Note: the PDK is modified. The flow below ran on IHP SG13G2 with a modified .lib file, in which the cells' delays, pin capacitances and power were randomly rescaled. The results are therefore not those of the original IHP SG13G2. The other PDK files (.lef, .gds, wire RC) are unchanged.

[config.mk]
export PLATFORM = ihp-sg13g2
export DESIGN_NAME = trivium_core
export DESIGN_NICKNAME = d
export VERILOG_FILES = /design/src/rtl/trivium_pkg.sv /design/src/rtl/trivium_round8.sv /design/src/rtl/trivium_core.sv
export SDC_FILE = /design/constraint.sdc
export NUM_CORES = 1
export LEC_CHECK = 0
export BUFFER_PORTS_ARGS = -buffer_cell sg13g2_buf_2
export CORE_MARGIN = 20
export CORE_UTILIZATION = 52
export DETAILED_ROUTE_END_ITERATION = 8
export LIB_FILES = /design/modified/sg13g2_stdcell_typ_1p20V_25C.lib
export PLACE_DENSITY = 0.81
export REMOVE_ABC_BUFFERS = 1
export SYNTH_ARGS = -nofsm -noshare
export SYNTH_HDL_FRONTEND = slang
export SYNTH_SLANG_ARGS = --single-unit
[constraint.sdc]
create_clock -name clk -period 9.4 [get_ports clk]
set_input_delay 1.41 -clock clk [delete_from_list [all_inputs] [get_ports clk]]
set_output_delay 1.41 -clock clk [all_outputs]
set_load 0.02 [all_outputs]
[src/rtl/trivium_pkg.sv]
// rtl/trivium_pkg.sv - Trivium widths, tap positions, FSM encoding and single-round function.
package trivium_pkg;

    localparam int KEY_W   = 80;
    localparam int IV_W    = 80;
    localparam int STATE_W = 288;

    // Vector index = Trivium bit number minus one (state[0] is s1).
    localparam int A_LAST  = 92;   // s93, last bit of register A
    localparam int B_LAST  = 176;  // s177, last bit of register B

    localparam int T1_A    = 65;
    localparam int T1_B    = 92;
    localparam int T1_AND0 = 90;
    localparam int T1_AND1 = 91;
    localparam int T1_X    = 170;

    localparam int T2_A    = 161;
    localparam int T2_B    = 176;
    localparam int T2_AND0 = 174;
    localparam int T2_AND1 = 175;
    localparam int T2_X    = 263;

    localparam int T3_A    = 242;
    localparam int T3_B    = 287;
    localparam int T3_AND0 = 285;
    localparam int T3_AND1 = 286;
    localparam int T3_X    = 68;

    typedef enum logic [1:0] {
        ST_IDLE   = 2'd0,
        ST_WARMUP = 2'd1,
        ST_READY  = 2'd2
    } fsm_e;

    typedef struct packed {
        logic [STATE_W-1:0] state;
        logic               z;
    } round_t;

    function automatic round_t trivium_round(input logic [STATE_W-1:0] s);
        round_t r;
        logic   t1;
        logic   t2;
        logic   t3;
        t1 = s[T1_A] ^ s[T1_B];
        t2 = s[T2_A] ^ s[T2_B];
        t3 = s[T3_A] ^ s[T3_B];
        r.z = t1 ^ t2 ^ t3;
        t1 = t1 ^ (s[T1_AND0] & s[T1_AND1]) ^ s[T1_X];
        t2 = t2 ^ (s[T2_AND0] & s[T2_AND1]) ^ s[T2_X];
        t3 = t3 ^ (s[T3_AND0] & s[T3_AND1]) ^ s[T3_X];
        r.state = {s[STATE_W-2:B_LAST+1], t2,
                   s[B_LAST-1:A_LAST+1], t1,
                   s[A_LAST-1:0],        t3};
        return r;
    endfunction

endpackage

[src/rtl/trivium_round8.sv]
// rtl/trivium_round8.sv - Eight chained Trivium rounds in one combinational step.
module trivium_round8
    import trivium_pkg::*;
(
    input  logic [STATE_W-1:0] state_in,
    output logic [STATE_W-1:0] state_out,
    output logic [7:0]         z_out
);

    logic [STATE_W-1:0] acc;
    round_t             rnd;

    // z_out[0] is the first round's keystream bit.
    always_comb begin
        acc   = state_in;
        rnd   = '0;
        z_out = '0;
        for (int i = 0; i < 8; i++) begin
            rnd      = trivium_round(acc);
            acc      = rnd.state;
            z_out[i] = rnd.z;
        end
        state_out = acc;
    end

endmodule

[src/rtl/trivium_core.sv]
// rtl/trivium_core.sv - Rekeyable Trivium keystream generator, one byte per clock.
module trivium_core
    import trivium_pkg::*;
#(
    parameter int INIT_ROUNDS = 1152
) (
    input  logic             clk,
    input  logic             rst,
    input  logic [KEY_W-1:0] key,
    input  logic [IV_W-1:0]  iv,
    input  logic             start,
    output logic             busy,
    output logic [7:0]       keystream_byte,
    output logic             keystream_valid,
    input  logic             keystream_read
);

    localparam int WARM_STEPS = INIT_ROUNDS / 8;
    localparam int CNT_W      = $clog2(WARM_STEPS + 1);
    localparam logic [CNT_W-1:0] CNT_INIT = CNT_W'(WARM_STEPS);

    fsm_e               fsm_q;
    fsm_e               fsm_d;
    logic [CNT_W-1:0]   cnt_q;
    logic [CNT_W-1:0]   cnt_d;
    logic [STATE_W-1:0] state_q;
    logic [STATE_W-1:0] state_d;
    logic [STATE_W-1:0] adv_state;
    logic [STATE_W-1:0] load_state;
    logic [7:0]         z8;

    trivium_round8 u_round8 (
        .state_in  (state_q),
        .state_out (adv_state),
        .z_out     (z8)
    );

    // s288..s286 = 1, s285..s178 = 0, s177..s174 = 0, IV, s93..s81 = 0, key.
    assign load_state = {3'b111, 108'b0, 4'b0, iv, 13'b0, key};

    always_ff @(posedge clk or posedge rst) begin
        if (rst) begin
            fsm_q   <= ST_IDLE;
            cnt_q   <= '0;
            state_q <= '0;
        end else begin
            fsm_q   <= fsm_d;
            cnt_q   <= cnt_d;
            state_q <= state_d;
        end
    end

    always_comb begin
        fsm_d   = fsm_q;
        cnt_d   = cnt_q;
        state_d = state_q;
        case (fsm_q)
            ST_IDLE: begin
                if (start) begin
                    fsm_d   = ST_WARMUP;
                    cnt_d   = CNT_INIT;
                    state_d = load_state;
                end
            end
            ST_WARMUP: begin
                state_d = adv_state;
                cnt_d   = cnt_q - 1'b1;
                if (cnt_q == CNT_W'(1)) begin
                    fsm_d = ST_READY;
                end
            end
            ST_READY: begin
                // A rekey takes priority and drops any simultaneous read.
                if (start) begin
                    fsm_d   = ST_WARMUP;
                    cnt_d   = CNT_INIT;
                    state_d = load_state;
                end else if (keystream_read) begin
                    state_d = adv_state;
                end
            end
            default: begin
                fsm_d = ST_IDLE;
            end
        endcase
    end

    always_comb begin
        busy            = (fsm_q == ST_WARMUP);
        keystream_valid = (fsm_q == ST_READY);
        keystream_byte  = keystream_valid ? z8 : 8'h00;
    end

endmodule

[ihp-sg13g2_excerpts/config.mk]
# Excerpt of ihp-sg13g2/config.mk
# The design's config.mk overrides what is set with ?=.
export DONT_USE_CELLS += \
sg13g2_lgcp_1 \
sg13g2_sighold \
sg13g2_slgcp_1 \
sg13g2_dfrbp_2
export MIN_ROUTING_LAYER    ?= Metal2
export MAX_ROUTING_LAYER    ?= Metal5
[ihp-sg13g2_excerpts/tech.lef]
# Excerpt of ihp-sg13g2/lef/sg13g2_tech.lef
LAYER Metal1
  TYPE ROUTING ;
  DIRECTION HORIZONTAL ;
  PITCH 0.42 ;
  WIDTH 0.16 ;
END Metal1
LAYER Metal2
  TYPE ROUTING ;
  DIRECTION VERTICAL ;
  PITCH 0.48 ;
  WIDTH 0.20 ;
END Metal2
LAYER Metal3
  TYPE ROUTING ;
  DIRECTION HORIZONTAL ;
  PITCH 0.42 ;
  WIDTH 0.20 ;
END Metal3
LAYER Metal4
  TYPE ROUTING ;
  DIRECTION VERTICAL ;
  PITCH 0.48 ;
  WIDTH 0.20 ;
END Metal4
LAYER Metal5
  TYPE ROUTING ;
  DIRECTION HORIZONTAL ;
  PITCH 0.42 ;
  WIDTH 0.20 ;
END Metal5
# Excerpt of ihp-sg13g2/lef/sg13g2_stdcell.lef
SITE CoreSite
  CLASS CORE ;
  SIZE 0.48 BY 3.78 ;
END CoreSite
[ihp-sg13g2_excerpts/setRC.tcl]
# Excerpt of ihp-sg13g2/setRC.tcl
# kohm/um and pF/um, for estimates until the routed wires are extracted.
set_layer_rc -layer Metal2 -resistance 2.53519E-03 -capacitance 1.69121E-04
set_layer_rc -layer Metal3 -resistance 1.54329E-03 -capacitance 1.82832E-04
set_layer_rc -layer Metal4 -resistance 6.31424E-04 -capacitance 1.66454E-04
set_layer_rc -layer Metal5 -resistance 6.84051E-04 -capacitance 8.57431E-05
set_wire_rc -signal -resistance 2.07259E-03 -capacitance 1.73072E-04
set_wire_rc -clock -resistance 2.48603E-03 -capacitance 1.44812E-04
[ihp-sg13g2_excerpts/modified/cells.lib]
/* Modified .lib (not the original IHP SG13G2 values) */
/* An excerpt, not the whole library; the values are the modified ones that the flow read. Cells:
   for some kinds of gate, the type with the most total area after synthesis of the first run. Some
   cells of the worst setup path after synthesis of the first run are included. Delay tables are
   given for some arcs of that path, cut to the rows and columns near its slews and loads. Where
   several tables fit an arc's edges, the slowest sets its delay; tables that set no delay on this
   path are left out. The other tables are samples, cut to their first index points. Everything else
   is left out. */
/* /design/modified/sg13g2_stdcell_typ_1p20V_25C.lib (modified) */
library (sg13g2_stdcell_typ_1p20V_25C) {
  delay_model : table_lookup;
  capacitive_load_unit (1,pf);
  leakage_power_unit : "1pW";
  time_unit : "1ns";
  voltage_unit : "1V";
  input_threshold_pct_fall : 50;
  input_threshold_pct_rise : 50;
  nom_voltage : 1.2;
  output_threshold_pct_fall : 50;
  output_threshold_pct_rise : 50;
  slew_lower_threshold_pct_fall : 20;
  slew_lower_threshold_pct_rise : 20;
  slew_upper_threshold_pct_fall : 80;
  slew_upper_threshold_pct_rise : 80;
  power_lut_template (POWER_7x7ds1) {
    variable_1 : input_transition_time;
    variable_2 : total_output_net_capacitance;
  }
  lu_table_template (TIMING_DELAY_7x7ds1) {
    variable_1 : input_net_transition;
    variable_2 : total_output_net_capacitance;
  }
  power_lut_template (passive_POWER_7x1ds1) {
    variable_1 : input_transition_time;
  }
  cell (sg13g2_a21oi_1) {
    area : 9.072;
    pin (Y) {
      direction : "output";
      function : "!((A1*A2)+B1)";
      max_capacitance : 0.3;
      timing () {
        related_pin : "A2";
        timing_sense : negative_unate;
        timing_type : combinational;
        cell_fall (TIMING_DELAY_7x7ds1) {
          index_1 ("0.0186, 0.0966");
          index_2 ("0.001, 0.0234");
          values ( \
            "0.0708368, 0.223954", \
            "0.117491, 0.284444" \
          );
        }
      }
    }
    pin (A1) {
      direction : "input";
      capacitance : 0.00298378;
    }
    pin (A2) {
      direction : "input";
      capacitance : 0.003019;
    }
    pin (B1) {
      direction : "input";
      capacitance : 0.00284951;
    }
  }
  cell (sg13g2_a221oi_1) {
    area : 14.5152;
    pin (Y) {
      direction : "output";
      function : "!((A1*A2)+(B1*B2)+C1)";
      max_capacitance : 0.3;
      timing () {
        related_pin : "A2";
        timing_sense : negative_unate;
        timing_type : combinational;
        when : "(A1 * B1 * !B2 * !C1)";
        cell_rise (TIMING_DELAY_7x7ds1) {
          index_1 ("0.0186, 0.0966");
          index_2 ("0.001, 0.0234");
          values ( \
            "0.192166, 0.515612", \
            "0.241199, 0.566681" \
          );
        }
      }
    }
    pin (A1) {
      direction : "input";
      capacitance : 0.00293688;
    }
    pin (A2) {
      direction : "input";
      capacitance : 0.00297245;
    }
    pin (B1) {
      direction : "input";
      capacitance : 0.00289528;
    }
    pin (B2) {
      direction : "input";
      capacitance : 0.00299038;
    }
    pin (C1) {
      direction : "input";
      capacitance : 0.00282734;
    }
  }
  cell (sg13g2_a22oi_1) {
    area : 10.8486;
    cell_leakage_power : 120.813;
    pin (Y) {
      direction : "output";
      function : "!((A1*A2)+(B1*B2))";
      max_capacitance : 0.3;
      internal_power () {
        related_pin : "B2";
        rise_power (POWER_7x7ds1) {
          index_1 ("0.0186, 0.0966, 0.174");
          index_2 ("0.001, 0.0234, 0.039");
          values ( \
            "0.00315501, 0.00345293, 0.00343855", \
            "0.00283214, 0.00317724, 0.0032509", \
            "0.00289604, 0.00315357, 0.00314317" \
          );
        }
      }
    }
    pin (A1) {
      direction : "input";
      capacitance : 0.00307257;
    }
    pin (A2) {
      direction : "input";
      capacitance : 0.00306473;
    }
    pin (B1) {
      direction : "input";
      capacitance : 0.00300749;
    }
    pin (B2) {
      direction : "input";
      capacitance : 0.00298524;
    }
  }
  cell (sg13g2_and2_1) {
    area : 9.072;
    cell_leakage_power : 166.508;
    pin (X) {
      direction : "output";
      function : "(A*B)";
      max_capacitance : 0.3;
      timing () {
        related_pin : "A";
        timing_sense : positive_unate;
        timing_type : combinational;
        cell_rise (TIMING_DELAY_7x7ds1) {
          index_1 ("0.0186, 0.0966, 0.174");
          index_2 ("0.001, 0.0234, 0.039");
          values ( \
            "0.114032, 0.232341, 0.30751", \
            "0.169398, 0.289381, 0.36442", \
            "0.205731, 0.327135, 0.402563" \
          );
        }
      }
    }
    pin (A) {
      direction : "input";
      capacitance : 0.00289852;
    }
    pin (B) {
      direction : "input";
      capacitance : 0.00289118;
    }
  }
  cell (sg13g2_buf_2) {
    area : 9.072;
    cell_leakage_power : 283.21;
    pin (X) {
      direction : "output";
      function : "A";
      max_capacitance : 0.6;
      timing () {
        related_pin : "A";
        timing_sense : positive_unate;
        timing_type : combinational;
        cell_fall (TIMING_DELAY_7x7ds1) {
          index_1 ("0.0186, 0.0966");
          index_2 ("0.001, 0.0468");
          values ( \
            "0.0671525, 0.134825", \
            "0.107062, 0.176164" \
          );
        }
      }
    }
    pin (A) {
      direction : "input";
      capacitance : 0.00272403;
    }
  }
  cell (sg13g2_dfrbpq_1) {
    area : 48.9888;
    cell_leakage_power : 617.724;
    pin (Q) {
      direction : "output";
      function : "IQ";
      max_capacitance : 0.3;
      timing () {
        related_pin : "CLK";
        timing_sense : non_unate;
        timing_type : rising_edge;
        cell_rise (TIMING_DELAY_7x7ds1) {
          index_1 ("0.0186, 0.0966, 0.174");
          index_2 ("0.001, 0.0234");
          values ( \
            "0.242284, 0.343412", \
            "0.300519, 0.402538", \
            "0.340306, 0.442138" \
          );
        }
      }
    }
    pin (CLK) {
      direction : "input";
      capacitance : 0.00243732;
      internal_power () {
        rise_power (passive_POWER_7x1ds1) {
          index_1 ("0.0186, 0.0966");
          values ( \
            "0.020768, 0.0200417" \
          );
        }
      }
    }
    pin (D) {
      direction : "input";
      capacitance : 0.00124927;
    }
    pin (RESET_B) {
      direction : "input";
      capacitance : 0.00447626;
    }
    ff (IQ,IQN) {
      clear : "RESET_B'";
      clocked_on : "CLK";
      next_state : "D";
    }
  }
  cell (sg13g2_inv_1) {
    area : 5.4432;
    cell_leakage_power : 75.6038;
    pin (Y) {
      direction : "output";
      function : "!(A)";
      max_capacitance : 0.3;
      timing () {
        related_pin : "A";
        timing_sense : negative_unate;
        timing_type : combinational;
        cell_rise (TIMING_DELAY_7x7ds1) {
          index_1 ("0.0186, 0.0966");
          index_2 ("0.001, 0.0234");
          values ( \
            "0.0345487, 0.142627", \
            "0.0669201, 0.213997" \
          );
        }
      }
    }
    pin (A) {
      direction : "input";
      capacitance : 0.00278143;
    }
  }
  cell (sg13g2_mux2_1) {
    area : 18.144;
    cell_leakage_power : 231.559;
    pin (X) {
      direction : "output";
      function : "(!S*A0)+(S*A1)";
      max_capacitance : 0.3;
      timing () {
        related_pin : "A0";
        timing_sense : positive_unate;
        timing_type : combinational;
        cell_fall (TIMING_DELAY_7x7ds1) {
          index_1 ("0.0966, 0.174");
          index_2 ("0.001, 0.0234");
          values ( \
            "0.234385, 0.371833", \
            "0.277952, 0.419528" \
          );
        }
      }
    }
    pin (A0) {
      direction : "input";
      capacitance : 0.00297519;
    }
    pin (A1) {
      direction : "input";
      capacitance : 0.00308653;
    }
    pin (S) {
      direction : "input";
      capacitance : 0.00540383;
    }
  }
  cell (sg13g2_nand2_1) {
    area : 7.2576;
    cell_leakage_power : 136.493;
    pin (Y) {
      direction : "output";
      function : "!(A*B)";
      max_capacitance : 0.3;
      timing () {
        related_pin : "A";
        timing_sense : negative_unate;
        timing_type : combinational;
        cell_rise (TIMING_DELAY_7x7ds1) {
          index_1 ("0.0186, 0.0966");
          index_2 ("0.001, 0.0234");
          values ( \
            "0.0406652, 0.15548", \
            "0.078233, 0.231828" \
          );
        }
      }
      internal_power () {
        related_pin : "B";
        rise_power (POWER_7x7ds1) {
          index_1 ("0.0186, 0.0966, 0.174");
          index_2 ("0.001, 0.0234");
          values ( \
            "0.00197569, 0.00212513", \
            "0.00182118, 0.00198725", \
            "0.00193902, 0.00192479" \
          );
        }
      }
    }
    pin (A) {
      direction : "input";
      capacitance : 0.00300137;
    }
    pin (B) {
      direction : "input";
      capacitance : 0.00309724;
    }
  }
  cell (sg13g2_nor2_1) {
    area : 7.2576;
    cell_leakage_power : 145.116;
    pin (Y) {
      direction : "output";
      function : "!(A+B)";
      max_capacitance : 0.3;
      timing () {
        related_pin : "A";
        timing_sense : negative_unate;
        timing_type : combinational;
        cell_rise (TIMING_DELAY_7x7ds1) {
          index_1 ("0.0186, 0.0966, 0.174");
          index_2 ("0.001, 0.0234");
          values ( \
            "0.0679556, 0.280126", \
            "0.106289, 0.330545", \
            "0.127118, 0.374538" \
          );
        }
      }
    }
    pin (A) {
      direction : "input";
      capacitance : 0.00304068;
    }
    pin (B) {
      direction : "input";
      capacitance : 0.00291906;
    }
  }
  cell (sg13g2_o21ai_1) {
    area : 9.072;
    cell_leakage_power : 176.03;
    pin (Y) {
      direction : "output";
      function : "!((A1+A2)*B1)";
      max_capacitance : 0.3;
      timing () {
        related_pin : "A1";
        timing_sense : negative_unate;
        timing_type : combinational;
        cell_rise (TIMING_DELAY_7x7ds1) {
          index_1 ("0.0186, 0.0966, 0.174");
          index_2 ("0.001, 0.0234");
          values ( \
            "0.114967, 0.384638", \
            "0.163999, 0.440375", \
            "0.19588, 0.488076" \
          );
        }
      }
    }
    pin (A1) {
      direction : "input";
      capacitance : 0.00333783;
    }
    pin (A2) {
      direction : "input";
      capacitance : 0.00330719;
    }
    pin (B1) {
      direction : "input";
      capacitance : 0.00317753;
    }
  }
  cell (sg13g2_or4_1) {
    area : 14.5152;
    cell_leakage_power : 148.931;
    pin (X) {
      direction : "output";
      function : "(A+B+C+D)";
      max_capacitance : 0.3;
      timing () {
        related_pin : "A";
        timing_sense : positive_unate;
        timing_type : combinational;
        cell_rise (TIMING_DELAY_7x7ds1) {
          index_1 ("0.0186, 0.0966, 0.174");
          index_2 ("0.001, 0.0234");
          values ( \
            "0.0749805, 0.152282", \
            "0.122799, 0.199931", \
            "0.155843, 0.234345" \
          );
        }
      }
    }
    pin (A) {
      direction : "input";
      capacitance : 0.00326069;
    }
    pin (B) {
      direction : "input";
      capacitance : 0.00314641;
    }
    pin (C) {
      direction : "input";
      capacitance : 0.00310513;
    }
    pin (D) {
      direction : "input";
      capacitance : 0.00300169;
    }
  }
  cell (sg13g2_xnor2_1) {
    area : 14.5152;
    cell_leakage_power : 333.052;
    pin (Y) {
      direction : "output";
      function : "!(A^B)";
      max_capacitance : 0.3;
      timing () {
        related_pin : "A";
        timing_sense : non_unate;
        timing_type : combinational;
        cell_rise (TIMING_DELAY_7x7ds1) {
          index_1 ("0.0186, 0.0966");
          index_2 ("0.001, 0.0234, 0.039");
          values ( \
            "0.0756106, 0.259117, 0.384122", \
            "0.113894, 0.30383, 0.429342" \
          );
        }
      }
    }
    pin (A) {
      direction : "input";
      capacitance : 0.00489096;
    }
    pin (B) {
      direction : "input";
      capacitance : 0.00442683;
    }
  }
}
# results with the modified .lib
==> After elaboration in Yosys (flattened, before gate mapping) <==
Index checks and enable logic that the tools add are counted.
{ "totals": {"word_cells": 140, "ff_bits": 298} }
{ "op_classes": {"reduce_logical": 7, "muxes": 10, "n_eq_ne": 7, "add_sub_neg": 1, "n_bitwise": 112} }
{ "op_table": {"columns": ["op", "count"], "rows": [
  ["two-way mux 288 bit", 3],
  ["case mux 288 bit (3 select lines)", 1],
  ["bitwise XOR 1 bit", 88],
  ["bitwise AND 1 bit", 24],
  ["two-way mux 8 bit", 2],
  ["case mux 8 bit (2 select lines)", 1],
  ["equality test 8 x 1 -> 1 bit (second input constant)", 1],
  ["subtractor 8 x 1 -> 8 bit (second input constant)", 1],
  ["two-way mux 2 bit", 2],
  ["!= test 2 x 1 -> 1 bit (second input constant)", 2],
  ["case mux 2 bit (2 select lines)", 1],
  ["AND reduction 2 bit", 2],
  ["!= test 3 x 2 -> 1 bit (second input constant)", 1],
  ["AND reduction 3 bit", 1],
  ["nonzero test 3 bit", 1],
  ["equality test 2 x 1 -> 1 bit (second input constant)", 1],
  ["equality test 2 bit (second input constant)", 1],
  ["zero test 2 bit", 1],
  ["!= test 2 bit (second input constant)", 1],
  ["nonzero test 2 bit", 1],
  ["OR reduction 2 bit", 1]
]} }

==> Depth between registers and ports, before layout <==
Gate-level depths: netlist of the first run.
{ "depth": {"depth_word": 6, "depth_mapped": 9, "ltp_nobuf": 5} }

==> Modules after synthesis <==
A second synthesis of the first run with hierarchy kept.
{ "hier_totals": {"hier_cells": 1867, "hier_area_um2": 28066.3} }
{ "modules_own_cells": {"columns": ["module", "n_inst", "cells_each", "area_each_um2", "seq_area_each_um2"], "rows": [
  ["trivium_core", 1, 1491, 24698.8, 14598.7],
  ["trivium_round8", 1, 376, 3367.5, 0.0]
]} }

==> Worst setup path before layout of the first run <==
Ideal clock, no wire load.
{ "synth_path": {"kind": "input port to flip-flop", "startpoint": "in keystream_read", "endpoint": "reg state_q[100]", "path_stages": 6, "path_slack_ns": 6.813, "arrival_time_ns": 2.346, "cell_sequence": "a21oi_1 -> mux2_1 -> buf_2 -> buf_2 -> buf_2 -> a221oi_1"} }
{ "synth_between": {"elab_chain_len": 2} }
{ "synth_lines": {"columns": ["item", "line_no", "rtl"], "rows": [
  ["start, declared", "trivium_core.sv:15", "input logic keystream_read"],
  ["!= test 3 x 2 -> 1 bit (no source line)", null, null],
  ["AND reduction 3 bit (no source line)", null, null],
  ["end signal, assigned", "trivium_core.sv:49", "state_q <= state_d;"],
  ["end, declared", "trivium_core.sv:26", "logic [STATE_W-1:0] state_q;"]
]} }
No other way between the ends.
A chain may end at the register's enable or synchronous reset.

==> Worst setup path after layout of the first run <==
{ "layout_path": {"startpoint": "in start", "endpoint": "reg state_q[117]"} }
{ "layout_between": {"elab_chain_len": 2, "word_cells_on_any_way": 5, "classes_between": "eq/ne (2); mux (2); reduce/logical (1)"} }
{ "layout_lines": {"columns": ["item", "line_no", "rtl"], "rows": [
  ["start, declared", "trivium_core.sv:11", "input logic start,"],
  ["!= test 3 x 2 -> 1 bit (no source line) (tied with other cells)", null, null],
  ["AND reduction 3 bit (no source line) or case mux 288 bit (3 select lines) (tied branches)", null, null]
]} }
Parallel ways exist; a longest one is shown, timed or not.

==> Cells and area after synthesis of the first run, for the excerpt's cell types <==
{ "synth_cells_by_type": {"columns": ["cell_type", "count", "area_um2"], "rows": [
  ["dfrbpq_1", 298, 14598.7],
  ["nand2_1", 251, 1821.7],
  ["a22oi_1", 147, 1594.7],
  ["a21oi_1", 145, 1315.4],
  ["inv_1", 227, 1235.6],
  ["o21ai_1", 133, 1206.6],
  ["xnor2_1", 57, 827.4],
  ["buf_2", 60, 544.3],
  ["a221oi_1", 16, 232.2],
  ["nor2_1", 28, 203.2],
  ["mux2_1", 3, 54.4],
  ["and2_1", 2, 18.1],
  ["or4_1", 1, 14.5],
  ["other types (17)", 148, 1772.7],
  ["all cells", 1516, 25439.6]
]} }

==> Worst setup path after synthesis of the first run, arc by arc <==
Ideal clock, no wire load.
{ "synth_launch": {"kind": "input port to flip-flop", "port_arrival_ns": 1.4100} }
{ "synth_path_arcs": {"columns": ["cell_type", "pins", "edges", "input_slew_ns", "load_cap_pF", "cell_delay_ns"], "rows": [
  ["a21oi_1", "A2->Y", "rise->fall", 0.0000, 0.0060, 0.0935],
  ["mux2_1", "A0->X", "fall->fall", 0.1074, 0.0027, 0.2508],
  ["buf_2", "A->X", "fall->fall", 0.0662, 0.0182, 0.1173],
  ["buf_2", "A->X", "fall->fall", 0.0460, 0.0268, 0.1196],
  ["buf_2", "A->X", "fall->fall", 0.0590, 0.0296, 0.1305],
  ["a221oi_1", "A2->Y", "fall->rise", 0.0636, 0.0012, 0.2240]
]} }
{ "synth_capture": {"arrival_time_ns": 2.3456, "required_time_ns": 9.1588, "path_slack_ns": 6.8132} }

# results with the modified .lib
==> flow_summary.json, run 1 <==
{
  "power_frac_seq": 0.615,
  "ys_types": 30,
  "grt_pass1_wl_mm": 78.26,
  "cp-end-kind": "register",
  "cp-start-kind": "input pin",
  "wl_metal3_mm": 22.93,
  "holdBufCountCts": 0,
  "power.leakage_nw": 1435,
  "avgViaCountPerCell": 6.248,
  "post-cts-setup-buffer-count": 0,
  "yosysMostFrequentCell": "dfrbpq_1",
  "synthTopCellsByArea": "dfrbpq_1, nand2_1, a22oi_1",
  "rr_startpoint": "fsm_q[0]$_DFFE_PP0P_",
  "finalInstanceArea_um2": 29300,
  "antenna_cells": 0,
  "cts.reportedPaths.clkPinSlew_ns": 0.03,
  "fillers": 2340,
  "die_h_um": 261.2,
  "min_period_ns": 3.816,
  "clockPowerShare": 0.180,
  "routedWlPerCell_um": 27.68,
  "antenna_found_initial": 0,
  "drv_fanout": 0,
  "overflow": 0,
  "relSlewSlack": 0.7228,
  "switching_share": 0.1784,
  "first_pass_iters": 4,
  "synth_area_um2": 25450,
  "placed_area_um2": 27220,
  "grt_util_all_layers": 0.09510,
  "arrival_ns": 3.92,
  "cts.path.max_buffers": 3,
  "rsz0062_at_grt": "no",
  "port_buffers": 173,
  "place_congestion": 0.5501,
  "finalPower_mw": 8.283,
  "drt-metal2-wl_mm": 26.13,
  "ys_seq_elements": 298,
  "internal_power_mw": 6.803,
  "critPathMaxFanout": 8,
  "cts_root_buf": "buf_8",
  "powerDensity_nw_per_um2": 282.7,
  "rr_endpoint": "state_q[117]$_DFFE_PP0P_",
  "clk_latency_ns": 0.35,
  "coreArea_um2": 47570,
  "fp-row-count": 57,
  "cts.htree.levels": 3,
  "fin_nets": 1989,
  "setup_ws_ns": 5.585,
  "num_tap_cells": 0,
  "grt_pass1_vias": 11740,
  "final_core_util": 0.6158,
  "peakVddDrop_uv": 6067,
  "synth_area_per_cell_um2": 16.78,
  "p_comb_frac": 0.205,
  "synth_top_area_frac": 0.5739,
  "drcViolationCount": 0,
  "status": "finished clean",
  "numCtsBuffers": 47,
  "max_freq_ghz": 0.2621,
  "rr_worst_depth": 11,
  "drv_slew": 0,
  "fin_crit_sh": 0.4059,
  "cts_tree": "done",
  "skew_ns": 0.01161,
  "cts_resized": 0,
  "fin_setup_tns_ns": 0,
  "power_switching_mw": 1.478,
  "pre_cts_slack_ns": 5.306,
  "ff2ff_setup_slack_ns": 5.81,
  "dieWidth_um": 261.2,
  "synthFlopType": "dfrbpq_1",
  "setup.worst_path.class": "in2reg",
  "cp.required_ns": 9.50,
  "synth_top_cell_by_area": "dfrbpq_1",
  "synthToLayoutAreaGrowth_pct": 15.13,
  "startpoint": "start",
  "hold_viol_final": 0,
  "synth.top_cells.by_count": "dfrbpq_1, nand2_1, inv_1",
  "synth_seq_area_share": 0.5739,
  "cts.sinks": 298,
  "start_util": 0.5349,
  "crit_end": "state_q[117]$_DFFE_PP0P_",
  "metal4_wirelength_mm": 1.493,
  "drtIter0Drc": 614,
  "tightest_slew_ns": 0.6950,
  "drv_cap": 0,
  "ios": 174,
  "drt_wl_total_mm": 50.55,
  "hold_class": "reg2reg",
  "die-area_um2": 68230,
  "dp_hpwl_mm": 39.28,
  "drive_above_1_share": 0.1249,
  "setup_viol": 0,
  "route.vias.total": 11410,
  "drtAntennaViolNets": 0,
  "grt_start_max_net_pins": 9,
  "synthCells": 1516,
  "yosys_warnings": 1
}
worst min-delay path by stage:
stage / slack (ns) / startpoint / cells after the start / end
2_1_floorplan: 0.45 / state_q[177]$_DFFE_PP0P_ / 2 / state_q[177]$_DFFE_PP0P_
3_3_place_gp: 0.47 / state_q[177]$_DFFE_PP0P_ / 2 / state_q[177]$_DFFE_PP0P_
3_5_place_dp: 0.48 / state_q[139]$_DFFE_PP0P_ / 2 / state_q[147]$_DFFE_PP0P_
4_1_cts: 0.49 / state_q[182]$_DFFE_PP0P_ / 2 / state_q[182]$_DFFE_PP0P_
5_1_grt: 0.51 / state_q[9]$_DFFE_PP0P_ / 2 / state_q[17]$_DFFE_PP0P_
6_report: 0.49 / state_q[200]$_DFFE_PP0P_ / 2 / state_q[200]$_DFFE_PP0P_
kinds of logic (layout without fill, tap and decap cells):
kind of cell	count (synthesis)	after routing	synth area share
xor gates and xnor gates	89	89	0.05078
and+or+nand+nor	344	344	0.1039
DFF	298	298	0.5739
AOI/OAI and AO/OA	443	443	0.1720
muxes	3	3	0.002140
buffers and inverters	339	649	0.09728
layout by cell type (no fill, tap or decap):
cell type,count
o21ai_1,133
nand3_1,50
and2_1,2
a21o_1,1
a21oi_2,1
nor4_2,1
a21oi_1,145
buf_2,173
inv_1,227
a22oi_1,147
buf_8,9
inv_2,1
xor2_1,32
or4_1,1
nand2_2,1
buf_16,41
nand3b_1,1
a221oi_1,16
nand2b_1,4
buf_1,197
nand4_1,1
mux2_1,3
nor2b_1,1
nand2_1,251
dfrbpq_1,298
or3_1,1
xnor2_1,57
inv_4,1
nor2_1,28
nor3_1,2
final cells by class:
cell class	count	area, um^2	share of cell area
Timing Repair Buffer	370	2999	0.1024
Inverter	229	1254	0.04280
Clock buffer	50	2072	0.07073
Sequential cell	298	14600	0.4983
Multi-Input combinational cell	879	8372	0.2858
power groups by stage:
stage                     clock, mW  sequential [mW]  combinational, mW
final                          1.49             5.09               1.70
after detailed placement          0             5.12               1.66
after global placement            0             5.10               1.60
after CTS                      1.50             5.09               1.69
after floorplan                   0             5.28               1.90
after global routing           1.54             5.13               1.88
per-stage QoR:
step	std cells	hold WS (ns)
final	1826	0.4901
after global routing	1826	0.5110
after floorplan	1406	0.4473
after detailed placement	1776	0.4796
after CTS	1826	0.4914
after global placement	1776	0.4678
critical path: stages:
cell,delay [ns]
buf_2,0.08
o21ai_1,0.54
buf_1,0.30
buf_1,0.21
buf_1,0.18
buf_1,0.24
buf_1,0.20
buf_1,0.18
buf_1,0.22
nand2_1,0.17
a22oi_1,0.18
registers in the layout, summed over array words and instances, names as in the netlist:
name / cells
cnt_q: 8
state_q: 288
fsm_q: 2
layer usage:
metal   part of all wire  vias to the layer above  GRT usage
Metal1                 -                     5854          -
Metal3              0.45                      280     0.1533
Metal2              0.52                     5275     0.2342
Metal5                 0                        -          0
Metal4             0.030                        0   0.001453
Power figures use the tool's default switching activity.
==> run 2, diff against run 1 <==
Settings changed: ABC_AREA set to 1, CORE_UTILIZATION 52 to 53.
Clock period 9.4 ns to 3.2 ns, I/O delays scaled along.
# results with the modified .lib
==> run 2 against run 1 <==
Routed wire length rose by 2.8%. Synthesized area rose by 7.4%. Combinational power rose to 4.0 times the previous value. First-iteration DRC count rose by 13%. Worst hold slack got worse by 0.071 ns. Clock-buffer cell count did not move. Setup slack got worse by 5.2 ns. Die area rose by 4.5%. Critical path depth did not move.
==> flow_summary.json, run 2 <==
{
  "fillers": 2548,
  "ys_types": 26,
  "synth.top_cells.by_count": "dfrbpq_1, inv_1, nor2_1",
  "cp-end-kind": "register",
  "setup.worst_path.class": "reg2reg",
  "drtIter0Drc": 695,
  "drt_wl_total_mm": 51.96,
  "drive_above_1_share": 0.1655,
  "dieWidth_um": 267.1,
  "largest_register": "state_q",
  "route.vias.total": 12180,
  "setup_viol": 0,
  "cts.reportedPaths.clkPinSlew_ns": 0.03,
  "place_congestion": 0.5667,
  "drv_slew": 0,
  "rsz0062_at_grt": "no",
  "cts_tree": "done",
  "holdBufCountCts": 0,
  "fin_nets": 2260,
  "avgViaCountPerCell": 5.807,
  "yosys_warnings": 1,
  "post-cts-setup-buffer-count": 0,
  "synthCells": 1768,
  "peakVddDrop_uv": 19890,
  "drcViolationCount": 0,
  "grt_util_all_layers": 0.09445,
  "cts_resized": 0,
  "fin_cells": 2097,
  "synthFlopType": "dfrbpq_1",
  "synthTopCellsByArea": "dfrbpq_1, nor2_1, nand2_1",
  "synth_area_per_cell_um2": 15.45,
  "cp.required_ns": 3.31,
  "fp-row-count": 59,
  "numCtsBuffers": 47,
  "wl_metal3_mm": 23.52,
  "first_pass_iters": 5,
  "ios": 174,
  "critPathMaxFanout": 8,
  "num_tap_cells": 0,
  "start_util": 0.5408,
  "antenna_found_initial": 0,
  "dp_cells": 2047,
  "yosysMostFrequentCell": "dfrbpq_1",
  "final_common_cell": "dfrbpq_1",
  "synthToLayoutAreaGrowth_pct": 13.77,
  "finalPower_mw": 26.24,
  "die_h_um": 267.1,
  "die-area_um2": 71320,
  "drtAntennaViolNets": 0,
  "synth_seq_area_share": 0.5344,
  "setup_ws_ns": 0.3715,
  "drv_cap": 0,
  "ys_seq_elements": 298,
  "cp-start-kind": "register",
  "holdWs_ns": 0.4189,
  "cts.path.max_buffers": 3,
  "synth_top_area_frac": 0.5344,
  "port_buffers": 173,
  "top_regs": "state_q (288), cnt_q (8), fsm_q (2)",
  "dp_hpwl_mm": 40.96,
  "coreArea_um2": 50530,
  "hold_class": "in2reg",
  "synth_top_cell_by_area": "dfrbpq_1",
  "largest_reg_flops": 288,
  "max_freq_ghz": 0.3535,
  "arrival_ns": 2.94,
  "status": "finished clean",
  "cts.sinks": 298,
  "final_core_util": 0.6152,
  "powerDensity_nw_per_um2": 844.1,
  "cts_root_buf": "buf_8",
  "drt-metal2-wl_mm": 26.70,
  "min_period_ns": 2.829,
  "hold_viol_final": 0,
  "metal4_wirelength_mm": 1.723,
  "tightest_slew_ns": 0.3905,
  "skew_ns": 0.008042,
  "grt_pass1_wl_mm": 81.68,
  "clk_latency_ns": 0.35,
  "final_cell_mix": "dfrbpq_1, inv_1, nor2_1",
  "overflow": 0,
  "pre_cts_slack_ns": 0.4466,
  "ff2ff_setup_slack_ns": 0.37,
  "power.leakage_nw": 1533,
  "fin_crit_sh": 0.8839,
  "highest_layer": "Metal5",
  "grt_pass1_vias": 12500,
  "synth_area_um2": 27320,
  "routedWlPerCell_um": 24.78,
  "antenna_cells": 0,
  "grt_start_max_net_pins": 9,
  "drv_fanout": 0,
  "cts.htree.levels": 3,
  "relSlewSlack": 0.8442
}
[run 2: changes by cell type after synthesis, sizes merged, moves of 11 or more]
cell / delta
a21oi: -123
nor2: +263
nor2b: +17
nand2: +116
buf: -11
xor2: -16
xnor2: +15
a221oi: -16
inv: +69
nand3: -46
[run 2: metal layers]
layer / up-vias / track usage
Metal2: 5524 / 0.2332
Metal5: - / 0
Metal1: 6386 / -
Metal3: 265 / 0.1523
Metal4: 2 / 0.0006008
[run 2: stage by stage]
step / area [um^2] / TNS, ns
2_1_floorplan: 25930 / -5436.61
3_3_place_gp: 29010 / 0
3_5_place_dp: 29010 / 0
4_1_cts: 31080 / 0
5_1_grt: 31080 / 0
6_report: 31080 / 0
[run 2: kinds of logic (layout without fill, tap and decap cells)]
group / Yosys count / count (layout) / synth area share
AOI/OAI and AO/OA: 298 / 298 / 0.1087
xor gates and xnor gates: 88 / 88 / 0.04676
and+or+nand+nor: 687 / 687 / 0.1993
DFF: 298 / 298 / 0.5344
buffers and inverters: 397 / 726 / 0.1109
[run 2: where the power goes]
part / total [mW] / switching, mW / internal, mW
Clock: 4.38 / 1.03 / 3.35
Combinational: 6.75 / 3.65 / 3.10
Sequential: 15.1 / 0.619 / 14.5
Total: 26.2 / 5.30 / 20.9
[run 2: cell type report]
cell class | count | area [um^2] | share of cell area
Timing Repair Buffer | 378 | 3084 | 0.09923
Sequential cell | 298 | 14600 | 0.4696
Multi-Input combinational cell | 1073 | 9696 | 0.3119
Inverter | 298 | 1633 | 0.05253
Clock buffer | 50 | 2072 | 0.06666
[run 2: worst max-delay path, cell delays in order (launching register included)]
cell      delay [ns]
dfrbpq_1        0.33
inv_2           0.09
nor2_1          0.22
nand3_1         0.32
nand2_2         0.27
buf_2           0.23
buf_1           0.22
buf_1           0.22
buf_1           0.21
buf_1           0.21
nor2_1          0.11
a22oi_1         0.15
[run 2: final timing paths]
path                                               from  cells past startpoint                  endpoint
worst max-delay path               fsm_q[1]$_DFFE_PP0P_                     11   state_q[27]$_DFFE_PP0P_
worst min-delay path                            key[33]                      3   state_q[33]$_DFFE_PP0P_
worst max register to register     fsm_q[1]$_DFFE_PP0P_                     11   state_q[27]$_DFFE_PP0P_
worst min register to register  state_q[73]$_DFFE_PP0P_                      2   state_q[81]$_DFFE_PP0P_
max in group asynchronous                           rst                      6  state_q[132]$_DFFE_PP0P_
min in group asynchronous                           rst                      3  state_q[111]$_DFFE_PP0P_
==> run 3, diff against run 2 <==
Settings changed: BUFFER_PORTS_ARGS -buffer_cell sg13g2_buf_2 to not set, CORE_UTILIZATION 53 to 30, DONT_BUFFER_PORTS set to 1, PLACE_DENSITY 0.81 to 0.49.
# results with the modified .lib
==> run 3 against run 2 <==
Core utilization decreased by 28 points. Clock skew about the same. Global-route usage decreased by 3.3 points. Design area decreased by 3.8%. First-iteration DRC count decreased by 35%. Worst hold slack got worse by 0.047 ns. Cell count decreased by 7.3%. Non-clock buffer count decreased by 153. Setup slack improved by 0.20 ns. Clock-buffer cell count unchanged. Critical path depth decreased by 1. Largest cell class unchanged.
==> flow_summary.json, run 3 (synthesized netlist as in run 2, its figures left out) <==
{
  "status": "finished clean",
  "drcViolationCount": 0,
  "setup_ws_ns": 0.5688,
  "cp-end-kind": "register",
  "antenna_found_initial": 0,
  "cts.reportedPaths.clkPinSlew_ns": 0.03,
  "rsz0062_at_grt": "no",
  "max_stage_delay_ns": 0.38,
  "routedWlPerCell_um": 28.50,
  "grt_start_max_net_pins": 9,
  "drv_fanout": 0,
  "drtAntennaViolNets": 0,
  "first_pass_iters": 4,
  "grt_pass1_vias": 12210,
  "fp-row-count": 79,
  "avgViaCountPerCell": 5.735,
  "route.vias.total": 11150,
  "port_buffers": 0,
  "final_common_cell": "dfrbpq_1",
  "cts.path.max_buffers": 3,
  "critPathMaxFanout": 8,
  "cts_tree": "done",
  "finalInstanceArea_um2": 29890,
  "antenna_cells": 0,
  "ios": 174,
  "clk_latency_ns": 0.31,
  "overflow": 0,
  "min_period_ns": 2.631,
  "relSlewSlack": 0.7457,
  "holdBufCountCts": 0,
  "max_freq_ghz": 0.3801,
  "crit_chain": "inv_4 -> nand2_2 -> nor2_2 -> nor2_1 -> buf_1 -> buf_1 -> buf_1 -> buf_1 -> nand2_1 -> a22oi_1",
  "setup.worst_path.class": "reg2reg",
  "hold_class": "in2reg",
  "cp-start-kind": "register",
  "dp_hpwl_mm": 43.81,
  "holdWs_ns": 0.3715,
  "fillers": 5960,
  "cp.required_ns": 3.27,
  "cts.sinks": 298,
  "start_util": 0.3035,
  "largest_reg_flops": 288,
  "dieWidth_um": 341.8,
  "drive_above_1_share": 0.09259,
  "drtIter0Drc": 450,
  "drv_slew": 0,
  "post-cts-setup-buffer-count": 0,
  "drv_cap": 0,
  "skew_ns": 0.008148,
  "cp_slowest_cell": "nor2_1",
  "cp_common_cell": "buf_1",
  "cts_resized": 0,
  "final_cell_mix": "dfrbpq_1, inv_1, nor2_1",
  "top_regs": "state_q (288), cnt_q (8), fsm_q (2)",
  "place_congestion": 0.5292,
  "die_h_um": 341.8,
  "die-area_um2": 116800,
  "hold_viol_final": 0,
  "setup_viol": 0,
  "num_tap_cells": 0,
  "pre_cts_slack_ns": 0.5207,
  "placed_area_um2": 27620,
  "grt_pass1_wl_mm": 84.05,
  "largest_register": "state_q",
  "fin_nets": 2107,
  "synthToLayoutAreaGrowth_pct": 9.396,
  "arrival_ns": 2.70,
  "cts.htree.levels": 3,
  "tightest_slew_ns": 0.6377,
  "grt_util_all_layers": 0.06169,
  "coreArea_um2": 90020,
  "fin_crit_sh": 0.8222,
  "drt_wl_total_mm": 55.40,
  "cts_root_buf": "buf_16",
  "numCtsBuffers": 47
}
## run 3: cell types whose count changed in the layout (fill, tap and decap cells not counted)
cell | before | now
buf_16 | 41 | 50
buf_4 | 1 | 0
buf_1 | 193 | 207
buf_2 | 184 | 16
buf_8 | 9 | 2
## run 3: per-layer routing
| layer | wire length [um] | vias to the layer above | GRT usage |
|---|---|---|---|
| Metal4 | 394 | 0 | 0 |
| Metal3 | 27460 | 59 | 0.1115 |
| Metal2 | 27550 | 5016 | 0.1374 |
| Metal1 | - | 6074 | - |
| Metal5 | 0 | - | 0 |
## run 3: cell type report
type                       count  area (um^2)  share of cell area
clock buffer                  50         2268             0.07588
multi-input combinational   1073         9696              0.3244
sequential                   298        14600              0.4884
inverter                     298         1633             0.05463
timing repair buffer         225         1695             0.05670
## run 3: through the flow
step | TNS (ns) | utilization | std cells
global placement | 0 | 0.3069 | 1894
finish | 0 | 0.3321 | 1944
detailed placement | 0 | 0.3069 | 1894
global route | 0 | 0.3321 | 1944
floorplan | -5436.61 | - | 1669
CTS | 0 | 0.3321 | 1944
## run 3: worst paths after layout
path | start | to | slack, ns | depth (start not counted)
max | fsm_q[0]$_DFFE_PP0P_ | state_q[110]$_DFFE_PP0P_ | 0.57 | 10
min | iv[69] | state_q[162]$_DFFE_PP0P_ | 0.37 | 2
max reg2reg | fsm_q[0]$_DFFE_PP0P_ | state_q[110]$_DFFE_PP0P_ | 0.57 | 10
min reg2reg | state_q[204]$_DFFE_PP0P_ | state_q[212]$_DFFE_PP0P_ | 0.49 | 2
max in group asynchronous | rst | state_q[225]$_DFFE_PP0P_ | 1.54 | 4
min in group asynchronous | rst | state_q[44]$_DFFE_PP0P_ | 0.83 | 2
## run 3: worst max-delay path, delay by kind of cell, from the launching register on
kind                   cells  cell delay, ns
AOI/OAI and AO/OA          1            0.18
buffers and inverters      5            1.10
and+or+nand+nor            4            0.74
DFF                        1            0.36
Power of run 3 is left out: the tool's default activity adds up to more than one toggle a clock period on the data nets, which glitch-free logic cannot reach.
